<file path="config.mk">
export PLATFORM = ihp-sg13g2
export DESIGN_NAME = read_d_fetch
export DESIGN_NICKNAME = d
export VERILOG_FILES = /design/src/rtl/read_d_fetch.sv
export SDC_FILE = /design/constraint.sdc
export NUM_CORES = 1
export LEC_CHECK = 0
export BUFFER_PORTS_ARGS = -buffer_cell sg13g2_buf_1
export CORE_UTILIZATION = 49
export DETAILED_ROUTE_END_ITERATION = 8
export GPL_ROUTABILITY_DRIVEN = 1
export PLACE_DENSITY = 0.77
export SLEW_MARGIN = 20
export SYNTH_ARGS = -nofsm -noshare
export SYNTH_HDL_FRONTEND = slang
export SYNTH_SLANG_ARGS = --single-unit
</file>
<file path="constraint.sdc">
create_clock -name clk -period 1.4 [get_ports clk]
set_input_delay 0.21 -clock clk [delete_from_list [all_inputs] [get_ports clk]]
set_output_delay 0.21 -clock clk [all_outputs]
set_load 0.03 [all_outputs]
</file>
<file path="src/rtl/read_d_fetch.sv">
// Read/D ROM fetch stage: looks up (i, z) in the read/D ROM in the accept cycle and
// queues {i, sym, d, prune, done} in a small response FIFO with saturating statistics.
module read_d_fetch #(
  parameter int unsigned DEPTH = 4,
  parameter int unsigned CNT_W = 16
) (
  input  logic             clk,
  input  logic             rst_n,
  input  logic             flush,
  input  logic             req_valid,
  output logic             req_ready,
  input  logic [7:0]       req_i,
  input  logic [7:0]       req_z,
  output logic             rom_ce,
  output logic [7:0]       rom_addr,
  input  logic [7:0]       rom_d_i,
  input  logic [1:0]       rom_read_i,
  output logic             rsp_valid,
  input  logic             rsp_ready,
  output logic [7:0]       rsp_i,
  output logic [1:0]       rsp_sym,
  output logic [7:0]       rsp_d,
  output logic             rsp_prune,
  output logic             rsp_done,
  output logic [CNT_W-1:0] cnt_req,
  output logic [CNT_W-1:0] cnt_prune
);

  localparam int unsigned AW = (DEPTH > 1) ? $clog2(DEPTH) : 1;
  localparam logic [AW:0] FULL = (AW+1)'(DEPTH);

  logic [7:0] i_q     [DEPTH];
  logic [1:0] sym_q   [DEPTH];
  logic [7:0] d_q     [DEPTH];
  logic       prune_q [DEPTH];
  logic       done_q  [DEPTH];

  logic [AW-1:0]    wr_ptr_q, wr_ptr_d;
  logic [AW-1:0]    rd_ptr_q, rd_ptr_d;
  logic [AW:0]      count_q, count_d;
  logic [CNT_W-1:0] cnt_req_q, cnt_req_d;
  logic [CNT_W-1:0] cnt_prune_q, cnt_prune_d;

  logic       push, pop;
  logic [1:0] ent_sym;
  logic [7:0] ent_d;
  logic       ent_prune, ent_done;

  assign rsp_valid = (count_q != '0);
  // rst_n gates ready so nothing is accepted (and the ROM stays idle) while held in reset
  assign req_ready = rst_n && !flush && ((count_q < FULL) || (rsp_valid && rsp_ready));
  assign rom_ce    = req_valid && req_ready;
  assign rom_addr  = rom_ce ? req_i : '0;

  assign rsp_i     = rsp_valid ? i_q[rd_ptr_q]     : '0;
  assign rsp_sym   = rsp_valid ? sym_q[rd_ptr_q]   : '0;
  assign rsp_d     = rsp_valid ? d_q[rd_ptr_q]     : '0;
  assign rsp_prune = rsp_valid ? prune_q[rd_ptr_q] : 1'b0;
  assign rsp_done  = rsp_valid ? done_q[rd_ptr_q]  : 1'b0;

  assign cnt_req   = cnt_req_q;
  assign cnt_prune = cnt_prune_q;

  always_comb begin
    push = req_valid && req_ready;
    pop  = rsp_valid && rsp_ready && !flush;

    // With z >= 0 the 9-bit signed compare reduces to an unsigned z < d
    ent_sym   = rom_read_i;
    ent_d     = rom_d_i;
    ent_prune = req_z[7] || ({1'b0, req_z} < {1'b0, rom_d_i});
    ent_done  = 1'b0;
    if (req_i == 8'hFF) begin
      ent_sym   = '0;
      ent_d     = '0;
      ent_prune = req_z[7];
      ent_done  = !req_z[7];
    end

    wr_ptr_d = wr_ptr_q;
    rd_ptr_d = rd_ptr_q;
    count_d  = count_q;
    if (flush) begin
      wr_ptr_d = '0;
      rd_ptr_d = '0;
      count_d  = '0;
    end else begin
      if (push) wr_ptr_d = wr_ptr_q + 1'b1;
      if (pop)  rd_ptr_d = rd_ptr_q + 1'b1;
      case ({push, pop})
        2'b10:   count_d = count_q + 1'b1;
        2'b01:   count_d = count_q - 1'b1;
        default: count_d = count_q;
      endcase
    end

    cnt_req_d   = cnt_req_q;
    cnt_prune_d = cnt_prune_q;
    if (push && (cnt_req_q != '1))               cnt_req_d   = cnt_req_q + 1'b1;
    if (push && ent_prune && (cnt_prune_q != '1)) cnt_prune_d = cnt_prune_q + 1'b1;
  end

  always_ff @(posedge clk or negedge rst_n) begin
    if (!rst_n) begin
      wr_ptr_q    <= '0;
      rd_ptr_q    <= '0;
      count_q     <= '0;
      cnt_req_q   <= '0;
      cnt_prune_q <= '0;
      for (int unsigned k = 0; k < DEPTH; k++) begin
        i_q[k]     <= '0;
        sym_q[k]   <= '0;
        d_q[k]     <= '0;
        prune_q[k] <= 1'b0;
        done_q[k]  <= 1'b0;
      end
    end else begin
      wr_ptr_q    <= wr_ptr_d;
      rd_ptr_q    <= rd_ptr_d;
      count_q     <= count_d;
      cnt_req_q   <= cnt_req_d;
      cnt_prune_q <= cnt_prune_d;
      if (push) begin
        i_q[wr_ptr_q]     <= req_i;
        sym_q[wr_ptr_q]   <= ent_sym;
        d_q[wr_ptr_q]     <= ent_d;
        prune_q[wr_ptr_q] <= ent_prune;
        done_q[wr_ptr_q]  <= ent_done;
      end
    end
  end

endmodule

</file>
# Word level (Yosys, flattened, before mapping)

Index checks and enable logic that the tools add are counted.

Register bits after elaboration: 119

Multiplexer cells: 42
Equal/unequal tests: 5
Bitwise gates (word level): 2
Reduce and logical (&&, ||, !) cells: 17
Magnitude comparators: 5
$add $sub $neg: 6

Operator list:

| cell                  | number |
|---|---|
| $mux 8                | 9 |
| $bwmux 32             | 2 |
| $add 16x1->16 const B | 2 |
| $bmux 8 s2            | 2 |
| $ne 16x16->1 const B  | 2 |
| $mux 2                | 9 |
| $demux 8 s2           | 1 |
| $logic_and 1x1->1     | 9 |
| $mux 1                | 9 |
| $bwmux 4              | 2 |
| $bwmux 8              | 1 |
| $eq 8x8->1 const B    | 1 |
| $lt 8x8->1            | 1 |
| $ge 3x3->1 const B    | 2 |
| $not 2->3             | 2 |
| $pmux 3 s2            | 1 |
| $reduce_bool 3->1     | 2 |
| $add 2x1->2 const B   | 2 |
| $bmux 1 s2            | 2 |
| $bmux 2 s2            | 1 |
| $demux 2 s2           | 1 |
| $reduce_bool 2->1     | 2 |
| $add 3x1->3 const B   | 1 |
| $lt 3x1->1 const B    | 1 |
| other kinds (8)       | 10 |

# Depth between registers and ports, before layout

Gate-level depths: netlist (run 1).

Depth after elaboration: 8
Gate-level depth with buffers: 10
Gate-level depth less buffers: 8

# Least setup slack after synthesis (run 1)

No wires, ideal clock.

Kind: input to output
From: input port flush
To: output port rom_addr[0]
Arrival: 1.198 ns
Cell stages on the path: 8
Slack: -0.008 ns
Data required time: 1.190 ns
Cells stage by stage: buf_8 nand2b_1 nor2_2 nand2_2 inv_4 buf_8 buf_1 and2_1

Word-level cells in the longest chain between the ends: 5

RTL lines:

| what                           | RTL line | source |
|---|---|---|
| start: declaration             | 9        | `input logic flush,` |
| $logic_not 1->1                | 51       | `assign req_ready = rst_n && !flush && ((count_q < FULL) \|\| (rsp_valid && rsp_ready));` |
| $logic_and 1x1->1 (2 in a row) | 51       |  |
| net req_ready                  | 11       | `output logic req_ready,` |
| $logic_and 1x1->1              | 52       | `assign rom_ce = req_valid && req_ready;` |
| net rom_ce                     | 14       | `output logic rom_ce,` |
| $mux 8                         | 53       | `assign rom_addr = rom_ce ? req_i : '0;` |
| end: declaration               | 15       | `output logic [7:0] rom_addr,` |

The timed path passes the listed nets, and every way through them passes these cells.

# Worst setup path after layout (run 1)

From: register rd_ptr_q[0]
To: output port rsp_i[1]

Word-level cells in the longest chain between the ends: 5

RTL lines:

| what                                      | RTL line | source |
|---|---|---|
| start: declaration                        | 39       | `logic [AW-1:0] rd_ptr_q, rd_ptr_d;` |
| start signal: assignment                  | 119      | `rd_ptr_q <= rd_ptr_d;` |
| $not 2->3 (implied by the code)           | 55       | `assign rsp_i = rsp_valid ? i_q[rd_ptr_q] : '0;` |
| $bmux 8 s2                                | 55       |  |
| $mux 8 (implied by the code) (2 in a row) | 55       |  |
| $mux 8                                    | 55       |  |
| end: declaration                          | 20       | `output logic [7:0] rsp_i,` |

Every way passes these cells. The select of a mux whose other input is x is not followed.

==> results.md, run 1 <==
- The run finished, with violations left.
- The checks that failed: max-fanout violations, negative setup slack.
- The final layout contains just under 700 nets.
- The number of detailed-routing iterations run before antenna repair is 4.
- The violation count after the first detailed-route iteration is 286.
- The launch point of the worst hold path is flush.
- The total of hold buffers inserted after clock tree synthesis is 0.
- In this run the critical register-to-register path is captured at cnt_req[10].
- The post-placement worst setup slack is -0.04583 ns.
- The tightest slew margin relative to the limit is 89.93%.
- The number of antenna diodes in the final layout is 0.
- The number of cells produced by synthesis is about 460.
- Tap insertion was completed with 0 tapcells.
- Global routing used 8.355% of the available tracks.
- The layout has 937 filler cells.
- The clock skew after layout is 0.008205 ns.
- By startpoint and endpoint, the worst setup path is classified as flop to output port.
- The slew at the pin closest to its max-slew limit is 0.2526 ns.
- In this run the critical register-to-register path is launched from count_q[2].
- Summed over all nets, wire length on Metal3 after detailed routing comes to 8742 µm.
- The achievable frequency is ~710 MHz.
- The number of nets handed over by synthesis was 488.
- The number of global-route vias before repair was 4474.
- The number of antenna violations at the first check in global routing is 0.
- Entering global routing, the biggest net connects 17 pins.
- The arrival time at the worst endpoint is 1.19 ns.
- Across all layers, the routed design uses 4187 vias.
- The portion of the post-synthesis area used by sequential elements is 56.32%.
- Summing all placed instances gives a cell area of between 10000 and 15000 µm².
- The total count of max-transition violations in the final report came to 0.
- The endpoint with the worst hold slack is rd_ptr_q[1].
- Averaged over all synthesized cells, the footprint is between 20 and 25 µm².
- The final non-filler cell total is 669.
- The routed length on Metal4 is 253 µm.
- On the critical path, the stage with the largest delay is an instance of dfrbpq_2.
- The maximum single-stage delay on the critical path is 0.27 ns.
- The analysis attributes to cell leakage a power of 577.2 nW.
- The summed area of non-filler cells in the final layout is 13590 µm².
- The largest buffer count on any clock path is 3.
- The final-report hold violation count is 0.
- The width of the die is 180.3 µm.
- The hold-critical path depth is 3.
- The clock transition time at the flip-flop clock pins of the worst setup and hold paths is 0.02 ns.
- The internal reg-to-reg setup slack is around 0.080 ns.
- The share of layout cells above drive strength 1 is 19.13%.
- The first global-routing pass estimated 31430 µm of wire.
- The detailed placer's ending HPWL is 14360 µm.
- The multi-input combinational cells in the finished layout cover a total of 4218 µm².
- The combined area of all synthesized cells is 10350 µm².
- After detailed routing, the wire length on Metal2 is approximately 11000 µm.
- Setup repair after global routing could not meet its margin everywhere.
- The number of cells traversed by the worst register-to-register path is 10.
- Setup violations remaining at the end of the flow were counted as 1.
- The H-tree depth is 5.
- The root cell of the clock tree is buf_8.
- Across the whole layout, storage elements account for roughly 5800 µm².
- The synthesized design contains 119 register bits.
- The signal on the critical path passes through buf_2, mux4_1, nor2b_1, buf_2.
- The minimum clock period is 1.404 ns.
- Across the run, the number of max-cap violations was 0.
- In this run the tool buffered the top-level ports with 93 buffer cells.
- Routability-driven placement finished with a final weighted congestion of 0.5052.
- The TritonCTS sink count is 119.
- The die area is approximately 33000 µm².
- The max-fanout violation count is 1.
- The class of the tightest hold or removal check is input port to flop.
- The average vias per placed instance is ~6.3.
- TritonCTS created 49 clock buffers.
- The startpoint type of the worst setup path is a flop.
- In this run the worst path has a maximum fanout of 4.
- The count of nets left with antenna violations once routing finished came out at 0.
- The element type at the critical path end is an output port.
- For this run, the number of Yosys warnings is 1.
- VDD sags by at most approximately 7.5 mV.
- Setup slack on the critical path of the routed design comes to -0.003768 ns.
- The remaining design rule violation count is 0.
- Wires add up to 20430 µm.
- The core area is 20820 µm².
- The synthesis-to-layout area growth is 31.25%.
- The share of the clock period used by the worst path is 100.3%.
- The initial standard-cell utilization of the core is around 50%.
- The TritonCTS clock tree is built.
- After detailed routing, the average wire length per cell comes to ~30 µm.
- Summed over all layers, the global routing overflow is 0.
- The most frequent cell on the critical path is buf_2.
- Counting tap cells, the placed design contains a total of 594 instances.
- In this run the core area contains 38 standard-cell rows.
- The unique cell type count in the Yosys netlist is 31.
- The data required time at the worst endpoint is 1.19 ns.
- The vertical extent of the die is 180.3 µm.
- 94 I/O pins were placed.
- The total power divided by cell area is 844.0 nW/µm².
- The clock reaches the later pin of the worst-skew pair after 0.37 ns.
-- kinds of logic (layout without fill, tap and decap cells) --
| group | count (synthesis) | after routing | share of synthesized area (%) |
|---|---|---|---|
| flops | 119 | 119 | 56.32 |
| xor+xnor | 27 | 27 | 3.786 |
| compound gates | 23 | 23 | 2.243 |
| mux | 102 | 102 | 21.74 |
| simple gates | 141 | 141 | 12.50 |
| buf+inv | 45 | 257 | 3.418 |
-- cells in the mapped netlist, drive strengths merged --
master	number	area [µm²]
a21o	2	25.40
a21oi	8	72.58
a221oi	2	29.03
a22oi	3	32.55
and2	14	127.0
and3	1	12.70
and4	5	74.39
buf	26	244.9
dfrbpq	119	5830
inv	19	108.9
mux2	82	1488
mux4	20	762.0
nand2	19	145.2
nand2b	9	81.65
nand3	13	117.9
nand3b	1	12.70
nand4	7	76.20
nor2	19	145.2
nor2b	32	290.3
nor3	12	108.9
nor4	8	87.09
o21ai	8	72.58
or4	1	14.52
xnor2	12	174.2
xor2	15	217.7
-- report_power, final --
group / total (mW) / internal (mW) / switching (mW)
clock network: 4.73 / 3.40 / 1.34
logic: 1.30 / 0.695 / 0.606
registers: 5.43 / 5.23 / 0.206
total: 11.5 / 9.32 / 2.15
-- metal layers --
layer / GRT usage, % / part of all wire (%) / vias to the layer above
Metal4: 0 / 1.2 / 0
Metal1: - / - / 2153
Metal3: 12.93 / 43 / 71
Metal2: 21.46 / 56 / 1963
Metal5: 0 / 0 / -
-- critical path: cells and delay by family, from the launching register on --
family / cells / cell delay, ns
simple gates: 1 / 0.09
buf+inv: 2 / 0.25
flops: 1 / 0.27
mux: 1 / 0.23
-- layout make-up --
cell class,count,area share (%)
multi-input cells,293,31.05
flip-flops and latches,119,42.96
inverters,19,0.8013
repair buffers,180,13.76
clock inverters,9,0.3606
clock buffers,49,11.07
-- stage by stage --
stage                       TNS, ns  utilization [%]  hold slack [ns]  power [mW]
after global placement            0            54.83           0.2731       6.594
after detailed placement   -0.07534            54.83           0.2817       6.635
after CTS                         0            63.41           0.1333       11.40
final                     -0.003768            65.25           0.1377       11.47
after global routing        -0.7228            65.25           0.1382       11.81
after floorplan                   0                -           0.2623       6.225
-- cells in the final DEF, fill, tap and decap left out, types with 2 or more instances in the layout --
| master | synthesis | final |
|---|---|---|
| nor2b_2 | 0 | 7 |
| buf_16 | 0 | 18 |
| nand4_1 | 7 | 7 |
| nor2b_1 | 32 | 25 |
| buf_8 | 2 | 56 |
| o21ai_1 | 8 | 8 |
| a22oi_1 | 3 | 3 |
| dfrbpq_1 | 119 | 115 |
| a21oi_1 | 8 | 8 |
| nor2_2 | 2 | 2 |
| buf_1 | 11 | 121 |
| nand2_2 | 2 | 2 |
| mux4_1 | 20 | 20 |
| nor3_1 | 12 | 10 |
| mux2_1 | 82 | 82 |
| xnor2_1 | 12 | 12 |
| nor2_1 | 17 | 17 |
| nor4_1 | 8 | 7 |
| nor3_2 | 0 | 2 |
| a221oi_1 | 2 | 2 |
| buf_2 | 13 | 25 |
| nand2b_1 | 9 | 9 |
| and4_1 | 4 | 4 |
| xor2_1 | 15 | 15 |
| nand2_1 | 17 | 17 |
| inv_1 | 18 | 27 |
| buf_4 | 0 | 9 |
| dfrbpq_2 | 0 | 4 |
| nand3_1 | 13 | 13 |
| and2_1 | 14 | 14 |
| a21o_1 | 2 | 2 |
-- flip-flops by register name (all words and copies together) (netlist names) --
| register | flops |
|---|---|
| cnt_prune | 16 |
| sym_q | 8 |
| d_q | 32 |
| count_q | 3 |
| prune_q | 4 |
| rd_ptr_q | 2 |
| i_q | 32 |
| wr_ptr_q | 2 |
| cnt_req | 16 |
| done_q | 4 |
-- what timing repair did --
action / in CTS / in global routing
setup endpoints to repair: 34 / 51
setup buffers: 9 / 9
pin swaps: 2 / 3
endpoints found under the hold margin: 0 / 0
resized for setup: 42 / 52
-- worst max-delay path by stage --
stage                 startpoint             to  slack (ns)  depth (start not counted)
floorplan                  flush    rom_addr[0]        0.08                          8
global placement           rst_n        d_q[31]        0.03                          5
detailed placement  cnt_prune[2]  cnt_prune[10]       -0.05                          5
CTS                  rd_ptr_q[0]      rsp_prune       0.002                          4
global route         rd_ptr_q[0]       rsp_i[1]       -0.06                          4
finish               rd_ptr_q[0]       rsp_i[1]      -0.004                          4
Note: power is estimated with default switching activity, not from simulation.
==> inputs of run 2 (changes only) <==
Settings changed: ABC_AREA set to 1, PLACE_DENSITY 0.77 to 0.76.
==> results.md, run 2 <==
- The width of the die is 185.6 µm (was 180.3 µm).
- The commonest non-fill, non-tap cell in the layout is buf_1 (unchanged).
- The number of vias after detailed routing is 5900 (was 4187).
- The cell count after placement was 923 (was 594).
- The final wirelength is 25340 µm (was 20430 µm).
- The well-tap cell count is 0 (unchanged).
- Result of the run: finished, violations left (unchanged).
- The maximum net fanout on the critical path is 7 (was 4).
- The slew at the pin closest to its max-slew limit came to 0.2335 ns (was 0.2526 ns).
- The combined area of all synthesized cells was 11110 µm² (was 10350 µm²).
- The pin count of the biggest net entering global routing is 17 (unchanged).
- The type of the worst setup path is flop to flop (was flop to output port).
- The arrival time at the worst endpoint is 1.70 ns (was 1.19 ns).
- The element type at the critical path end was a flop (was output port).
- The startpoint type of the worst setup path is a flop (unchanged).
- The share of Yosys cell area claimed by the top area cell type is 52.46% (was 56.32%).
- The clock insertion delay at the later pin of the skew report is 0.37 ns (about the same).
- The minimum clock period is 1.459 ns (was 1.404 ns).
- The number of buffer and inverter instances along the worst setup path is 2 (unchanged).
- The share of the clock period used by the worst path came to 104.2% (was 100.3%).
- The total count of max-transition violations in the final report is 0 (unchanged).
- The maximum single-stage delay on the critical path came to 0.18 ns (was 0.27 ns).
- The routability congestion estimate is 0.5047 (was 0.5052).
- The share of synthesized area spent on multiplexers is 3.265% (was 21.74%).
- The cell area after placement was 12830 µm² (was 11420 µm²).
- The core area was 22150 µm² (was 20820 µm²).
- Unrepaired setup endpoints after global routing: yes (unchanged).
- The cell family contributing the most delay on the critical path is simple AND/OR/NAND/NOR gates (was flip-flops).
- The violation count after the first detailed-route iteration is 383 (was 286).
- The leakage power summed over all cells is 559.1 nW (was 577.2 nW).
- The clock skew after layout is 0.01026 ns (was 0.008205 ns).
- The overall overflow remaining after global route came to 0 (unchanged).
- The simple-gate share of the synthesized area is 21.11% (was 12.50%).
- The synthesis-to-layout area growth is 38.73% (was 31.25%).
- The number of nets produced by synthesis is 757 (was 488).
- The number of detailed-routing iterations run before antenna repair was 5 (was 4).
- The compound-gate portion of the synthesized area was 13.84% (was 2.243%).
- The total of endpoints with negative setup slack in the final report is 25 (was 1).
- The net count reported at finish came to 1043 (was 693).
- The clock transition time at the flip-flop clock pins of the worst setup and hold paths is 0.02 ns (about the same).
- The library cell contributing the largest single delay on the critical path was dfrbpq_2 (unchanged).
- The max capacitance violation total was 0 (unchanged).
- The detailed placer's ending HPWL is 16970 µm (was 14360 µm).
- The main combinational cell family by area after synthesis is simple AND/OR/NAND/NOR gates (was multiplexers).
- The number of antenna violations at the first check in global routing is 0 (unchanged).
- The aggregate negative setup slack came to -0.6703 ns (was -0.003768 ns).
- Cells along the critical path: nand2_2, nor3_2, nand4_1, nor3_2, nand3_1, nor3_2, nand3_1, buf_2, buf_8, nand3_1, nand2_2 (was buf_2, mux4_1, nor2b_1, buf_2).
- The portion of the post-synthesis area used by sequential elements is 52.46% (was 56.32%).
- The data required time at the worst endpoint is 1.64 ns (was 1.19 ns).
- The cell with the most instances after synthesis is dfrbpq_1 (unchanged).
- Leading post-synthesis cells by instance count: dfrbpq_1, nand2_1, inv_1 (was dfrbpq_1, mux2_1, nor2b_1).
- Failing checks: max-fanout violations, negative setup slack (unchanged).
- Ranking of synthesized cells by area: dfrbpq_1, a21oi_1, o21ai_1, nand2_1, inv_1 (was dfrbpq_1, mux2_1, mux4_1, nor2b_1, xor2_1).
- Commonest cells after routing, fill and taps aside: buf_1, dfrbpq_1, inv_1 (was buf_1, dfrbpq_1, mux2_1).
- The library cell with the largest summed area after synthesis is dfrbpq_1 (unchanged).
- The synthesized area divided by synthesized cell count is 15.31 µm² (was 22.65 µm²).
- The aggregate global-route resource usage is 9.540% (was 8.355%).
- The share of layout cells above drive strength 1 is 24.00% (was 19.13%).
- The I/O pin count is 94 (unchanged).
- The post-placement worst setup slack is -0.05277 ns (was -0.04583 ns).
- The first-pass GRT wire length is 38030 µm (was 31430 µm).
- The initial standard-cell utilization of the core is 50.18% (was 49.71%).
- The H-tree depth came to 5 (unchanged).
- The post-route antenna net violation count was 0 (unchanged).
- The area share of xor/xnor cells in the synthesized design is 2.220% (was 3.786%).
- The warning count from the yosys run is 1 (unchanged).
- The worst path setup slack after routing was -0.05877 ns (was -0.003768 ns).
- The total power divided by cell area is 871.3 nW/µm² (was 844.0 nW/µm²).
- The average vias per placed instance is 5.779 (was 6.259).
- The remaining design rule violation count is 0 (unchanged).
- The TritonCTS clock tree is built (unchanged).
- The number of antenna diodes is 0 (unchanged).
- The number of cells produced by synthesis is 726 (was 457).
- The total of buffers placed on input and output ports came to 93 (unchanged).
- The die area is 34450 µm² (was 32520 µm²).
- The final-report hold violation count is 0 (unchanged).
- The TritonCTS sink count came to 119 (unchanged).
- The tightest slew margin relative to the limit was 90.69% (was 89.93%).
- The final routed wire length divided by cell count is 24.82 µm (was 30.54 µm).
- The largest buffer count on any clock path is 3 (unchanged).
- The predominant post-synthesis flop cell was dfrbpq_1 (unchanged).
- The unique cell type count in the Yosys netlist was 26 (was 31).
- The number of core rows is 39 (was 38).
- The number of global-route vias before repair is 5833 (was 4474).
- The post-synthesis register bit count is 119 (unchanged).
- The worst voltage drop across the vdd grid is 23.08 mV (was 7.471 mV).
- The class of the tightest hold or removal check is input port to flop (unchanged).
- The final non-filler cell total is 1021 (was 669).
- The root cell of the clock tree is buf_8 (unchanged).
- The TritonCTS buffer count is 49 (unchanged).
- The summed area of non-filler cells in the final layout is 15420 µm² (was 13590 µm²).
- Largest regs: d_q (32), i_q (32) (unchanged).
- The vertical extent of the die came to 185.6 µm (was 180.3 µm).
- The max-fanout violation count is 1 (unchanged).
- The total of hold buffers inserted after clock tree synthesis is 0 (unchanged).
- The achievable frequency is 685.5 MHz (was 712.4 MHz).
[run 2: metal layers]
layer / part of all wire, % / wire [µm] / track usage [%] / vias to the layer above
Metal4: 4.5 / 1147 / 0.1432 / 0
Metal5: 0 / 0 / 0 / -
Metal1: - / - / - / 3063
Metal3: 40 / 10120 / 13.86 / 185
Metal2: 56 / 14070 / 25.38 / 2652
[run 2: repair_timing]
item	CTS	global route
setup buffers	23	19
endpoints found under the setup margin	54	62
pin swaps	12	35
gates resized for setup	74	82
gates cloned	0	0
[run 2: area by class of cell]
cell class	count	area (µm²)
clock buffer	51	1519
sequential	119	5850
multi-input combinational	484	4739
inverter	84	480.8
timing repair buffer	274	2780
fill	980	6731
clock inverter	9	48.99
[run 2: cells by family (layout without fill, tap and decap cells)]
family	after synthesis	count (layout)
mux	20	20
buf+inv	123	418
xor+xnor	17	17
flops	119	119
simple gates	279	279
compound gates	168	168
[run 2: worst reg2reg max path, delay by kind of cell (launching register included)]
kind | cells | stage delay, ns
buf+inv | 2 | 0.22
simple gates | 9 | 0.95
flops | 1 | 0.18
[run 2: per-stage QoR]
step	utilization (%)	total power [mW]	hold WS, ns
final	69.61	13.43	0.02265
after global routing	69.61	13.92	0.01048
after CTS	66.76	13.01	0.004330
after detailed placement	57.91	7.928	0.2789
after global placement	57.91	7.879	0.2749
after floorplan	-	7.117	0.2657
[run 2: worst paths after layout]
kind	from	end	slack [ns]	cells past startpoint
max	cnt_req[1]	cnt_req[6]	-0.06	11
max reg2reg	cnt_req[1]	cnt_req[6]	-0.06	11
min reg2reg	prune_q[2]	prune_q[2]	0.29	2
max in group asynchronous	rst_n	d_q[17]	0.38	5
min	req_i[1]	i_q[9]	0.02	3
min in group asynchronous	rst_n	cnt_req[9]	0.40	3
[run 2: power breakdown]
part | switching, mW | internal, mW
Sequential | 0.215 | 5.43
Clock | 1.39 | 3.41
Combinational | 1.67 | 1.31
==> inputs of run 3 (changes only) <==
--- a/config.mk
+++ b/config.mk
@@ -11,5 +11,5 @@
 export DETAILED_ROUTE_END_ITERATION = 8
 export GPL_ROUTABILITY_DRIVEN = 1
-export PLACE_DENSITY = 0.76
+export PLACE_DENSITY = 0.71
 export SLEW_MARGIN = 20
 export SYNTH_ARGS = -nofsm -noshare
==> constraint.sdc (replaced) <==
create_clock -name clk -period 1.4 [get_ports clk]
set_input_delay 0.21 -clock clk [delete_from_list [all_inputs] [get_ports clk]]
set_output_delay 0.21 -clock clk [all_outputs]
set_load 0.01 [all_outputs]
==> results.md, run 3 (synthesis gave the netlist of run 2 again) <==
- Result of the run: finished, violations left (unchanged).
- Failing checks: max-fanout violations, negative setup slack (unchanged).
- The TritonCTS sink count is 119 (unchanged).
- The worst voltage drop across the vdd grid is 10.65 mV (was 23.08 mV).
- The well-tap cell count is 0 (unchanged).
- The max capacitance violation total was 0 (unchanged).
- The vertical extent of the die is 185.6 µm (unchanged).
- Commonest cells after routing, fill and taps aside: buf_1, dfrbpq_1, inv_1 (unchanged).
- The critical path launch point was cnt_prune[0] (was cnt_req[1]).
- The maximum net fanout on the critical path is 5 (was 7).
- The core area is 22150 µm² (unchanged).
- The number of fill cells in the layout is 1070 (was 980).
- The achievable frequency is 672.6 MHz (was 685.5 MHz).
- The capture point of the critical path was cnt_prune[6] (was cnt_req[6]).
- The number of antenna diodes is 0 (unchanged).
- The reg-to-reg startpoint was cnt_prune[0] (was cnt_req[1]).
- The clock insertion delay at the later pin of the skew report is 0.37 ns (about the same).
- The final routed wire length divided by cell count was 24.86 µm (was 24.82 µm).
- The internal reg-to-reg setup slack is -0.09 ns (was -0.06 ns).
- The I/O pin count is 94 (unchanged).
- The largest buffer count on any clock path is 3 (unchanged).
- The data required time at the worst endpoint came to 1.65 ns (was 1.64 ns).
- The critical register-to-register path endpoint is cnt_prune[6] (was cnt_req[6]).
- The Metal3 track demand over resource in global routing is 14.23% (was 13.86%).
- The number of cells traversed by the worst register-to-register path is 12 (was 11).
- The TritonCTS clock tree is built (unchanged).
- The tightest slew margin relative to the limit is 89.85% (was 90.69%).
- The number of core rows is 39 (unchanged).
- Unrepaired setup endpoints after global routing: yes (unchanged).
- The net count reported at finish came to 1023 (was 1043).
- The total of endpoints with negative setup slack in the final report is 32 (was 25).
- The synthesis-to-layout area growth is 36.21% (was 38.73%).
- The average vias per placed instance was 5.904 (was 5.779).
- The number of detailed-routing iterations run before antenna repair was 5 (unchanged).
- The layer with the highest usage after global routing is Metal2 (unchanged).
- The clock skew after layout is 0.003178 ns (was 0.01026 ns).
- The library cell contributing the largest single delay on the critical path is dfrbpq_2 (unchanged).
- The startpoint type of the worst setup path was a flop (unchanged).
- The total of buffers placed on input and output ports is 93 (unchanged).
- The number of vias after detailed routing came to 5910 (was 5900).
- The width of the die is 185.6 µm (unchanged).
- The total power divided by cell area came to 846.8 nW/µm² (was 871.3 nW/µm²).
- The number of antenna violations at the first check in global routing is 0 (unchanged).
- The most frequent cell on the critical path is nand2_2.
- The number of global-route vias before repair came to 5922 (was 5833).
- The worst path setup slack after routing is -0.08684 ns (was -0.05877 ns).
- The type of the worst setup path was flop to flop (unchanged).
- The arrival time at the worst endpoint came to 1.74 ns (was 1.70 ns).
- The commonest non-fill, non-tap cell in the layout was buf_1 (unchanged).
- The Metal4 usage is 0.03906% (was 0.1432%).
- The post-route antenna net violation count is 0 (unchanged).
- The initial standard-cell utilization of the core was 50.18% (unchanged).
- Largest regs: d_q (32), i_q (32) (unchanged).
- The slew at the pin closest to its max-slew limit is 0.2546 ns (was 0.2335 ns).
- The element type at the critical path end was a flop (unchanged).
- Cells along the critical path: nand2_2, nor3_2, nand4_1, nor3_2, nand4_1, nor2b_2, nand3_1, buf_4, nand2_2, buf_8, nand2_2, nand2_2 (was nand2_2, nor3_2, nand4_1, nor3_2, nand3_1, nor3_2, nand3_1, buf_2, buf_8, nand3_1, nand2_2).
- The first-pass GRT wire length is 38040 µm (was 38030 µm).
- The root cell of the clock tree is buf_8 (unchanged).
- The overall overflow remaining after global route came to 0 (unchanged).
- The final wirelength came to 24890 µm (was 25340 µm).
- The routability congestion estimate was 0.5004 (was 0.5047).
- The remaining design rule violation count came to 0 (unchanged).
- The clock transition time at the flip-flop clock pins of the worst setup and hold paths is 0.03 ns (was 0.02 ns).
- The detailed placer's ending HPWL was 17390 µm (was 16970 µm).
- The pin count of the biggest net entering global routing was 17 (unchanged).
- The share of the clock period used by the worst path is 106.2% (was 104.2%).
- The post-placement worst setup slack is -0.1410 ns (was -0.05277 ns).
- The total length of routed Metal3 wires came to 10230 µm (was 10120 µm).
- The routed length on Metal4 came to 821 µm (was 1147 µm).
- The share of layout cells above drive strength 1 is 23.18% (was 24.00%).
- The total power draw is 12.82 mW (was 13.43 mW).
- The leakage power summed over all cells is 558.6 nW (was 559.1 nW).
- The TritonCTS buffer count is 49 (unchanged).
- The total count of max-transition violations in the final report is 0 (unchanged).
- The max-fanout violation count is 1 (unchanged).
- The aggregate global-route resource usage is 9.485% (was 9.540%).
- The class of the tightest hold or removal check is input port to flop (unchanged).
- The minimum clock period is 1.487 ns (was 1.459 ns).
- The H-tree depth is 5 (unchanged).
- The Metal2 wire length was 13820 µm (was 14070 µm).
- The die area was 34450 µm² (unchanged).
- The maximum single-stage delay on the critical path is 0.19 ns (was 0.18 ns).
- The final-report hold violation count came to 0 (unchanged).
- The global routing usage on Metal2 is 24.77% (was 25.38%).
- The violation count after the first detailed-route iteration came to 364 (was 383).
run 3: cell types whose count changed in the layout (fill, tap and decap cells not counted), sizes merged:
cell | before | now
buf | 325 | 305
run 3: per-layer routing:
metal / share of wire [%] / vias up
Metal1: - / 3008
Metal2: 56 / 2735
Metal3: 41 / 163
Metal4: 3.3 / 4
Metal5: 0.048 / -
run 3: layout make-up:
| type | count | area (µm²) | share of cell area, % |
|---|---|---|---|
| Clock buffer | 51 | 1519 | 10.03 |
| Clock inverter | 9 | 48.99 | 0.3236 |
| Multi-Input combinational cell | 484 | 4727 | 31.22 |
| Sequential cell | 119 | 5848 | 38.63 |
| Inverter | 84 | 477.2 | 3.152 |
| Timing Repair Buffer | 254 | 2518 | 16.64 |
run 3: how the worst min path moves through the flow:
stage	startpoint	cells past startpoint	slack (ns)	endpoint
5_1_grt	req_i[5]	3	0.01	i_q[13]
6_report	req_i[4]	3	0.02	i_q[12]
3_5_place_dp	i_q[21]	2	0.28	i_q[21]
4_1_cts	req_i[5]	3	0.005	i_q[13]
3_3_place_gp	done_q[2]	2	0.28	done_q[2]
2_1_floorplan	i_q[16]	2	0.27	i_q[16]
run 3: worst max-delay path: cells and delay by family, from the launching register on:
kind                   cells  cell delay (ns)
flip-flops                 1             0.19
buffers and inverters      2             0.20
AND/OR/NAND/NOR           10             0.98
run 3: metrics by stage:
stage	instances	TNS [ns]	cell area, µm²	util (%)	hold WS, ns
final	1001	-1.958	15140	68.35	0.01983
after global routing	1001	-6.123	15140	68.35	0.01157
after CTS	985	-0.1201	14440	65.18	0.004515
after detailed placement	912	-6.335	12630	57.02	0.2803
after global placement	912	-4.700	12630	57.02	0.2763
after floorplan	726	-6.004	11140	-	0.2657
run 3: timing repair:
| item | 4_1_cts | 5_1_grt |
|---|---|---|
| setup buffers | 13 | 18 |
| setup endpoints to repair | 60 | 73 |
| hold buffers | 0 | 0 |
| pin swaps | 6 | 29 |
| gates resized for setup | 43 | 114 |
run 3: power by group:
group / total (mW) / internal (mW) / switching, mW
combinational: 2.37 / 1.10 / 1.27
clock: 4.80 / 3.42 / 1.38
sequential: 5.65 / 5.43 / 0.216
total: 12.8 / 9.95 / 2.87
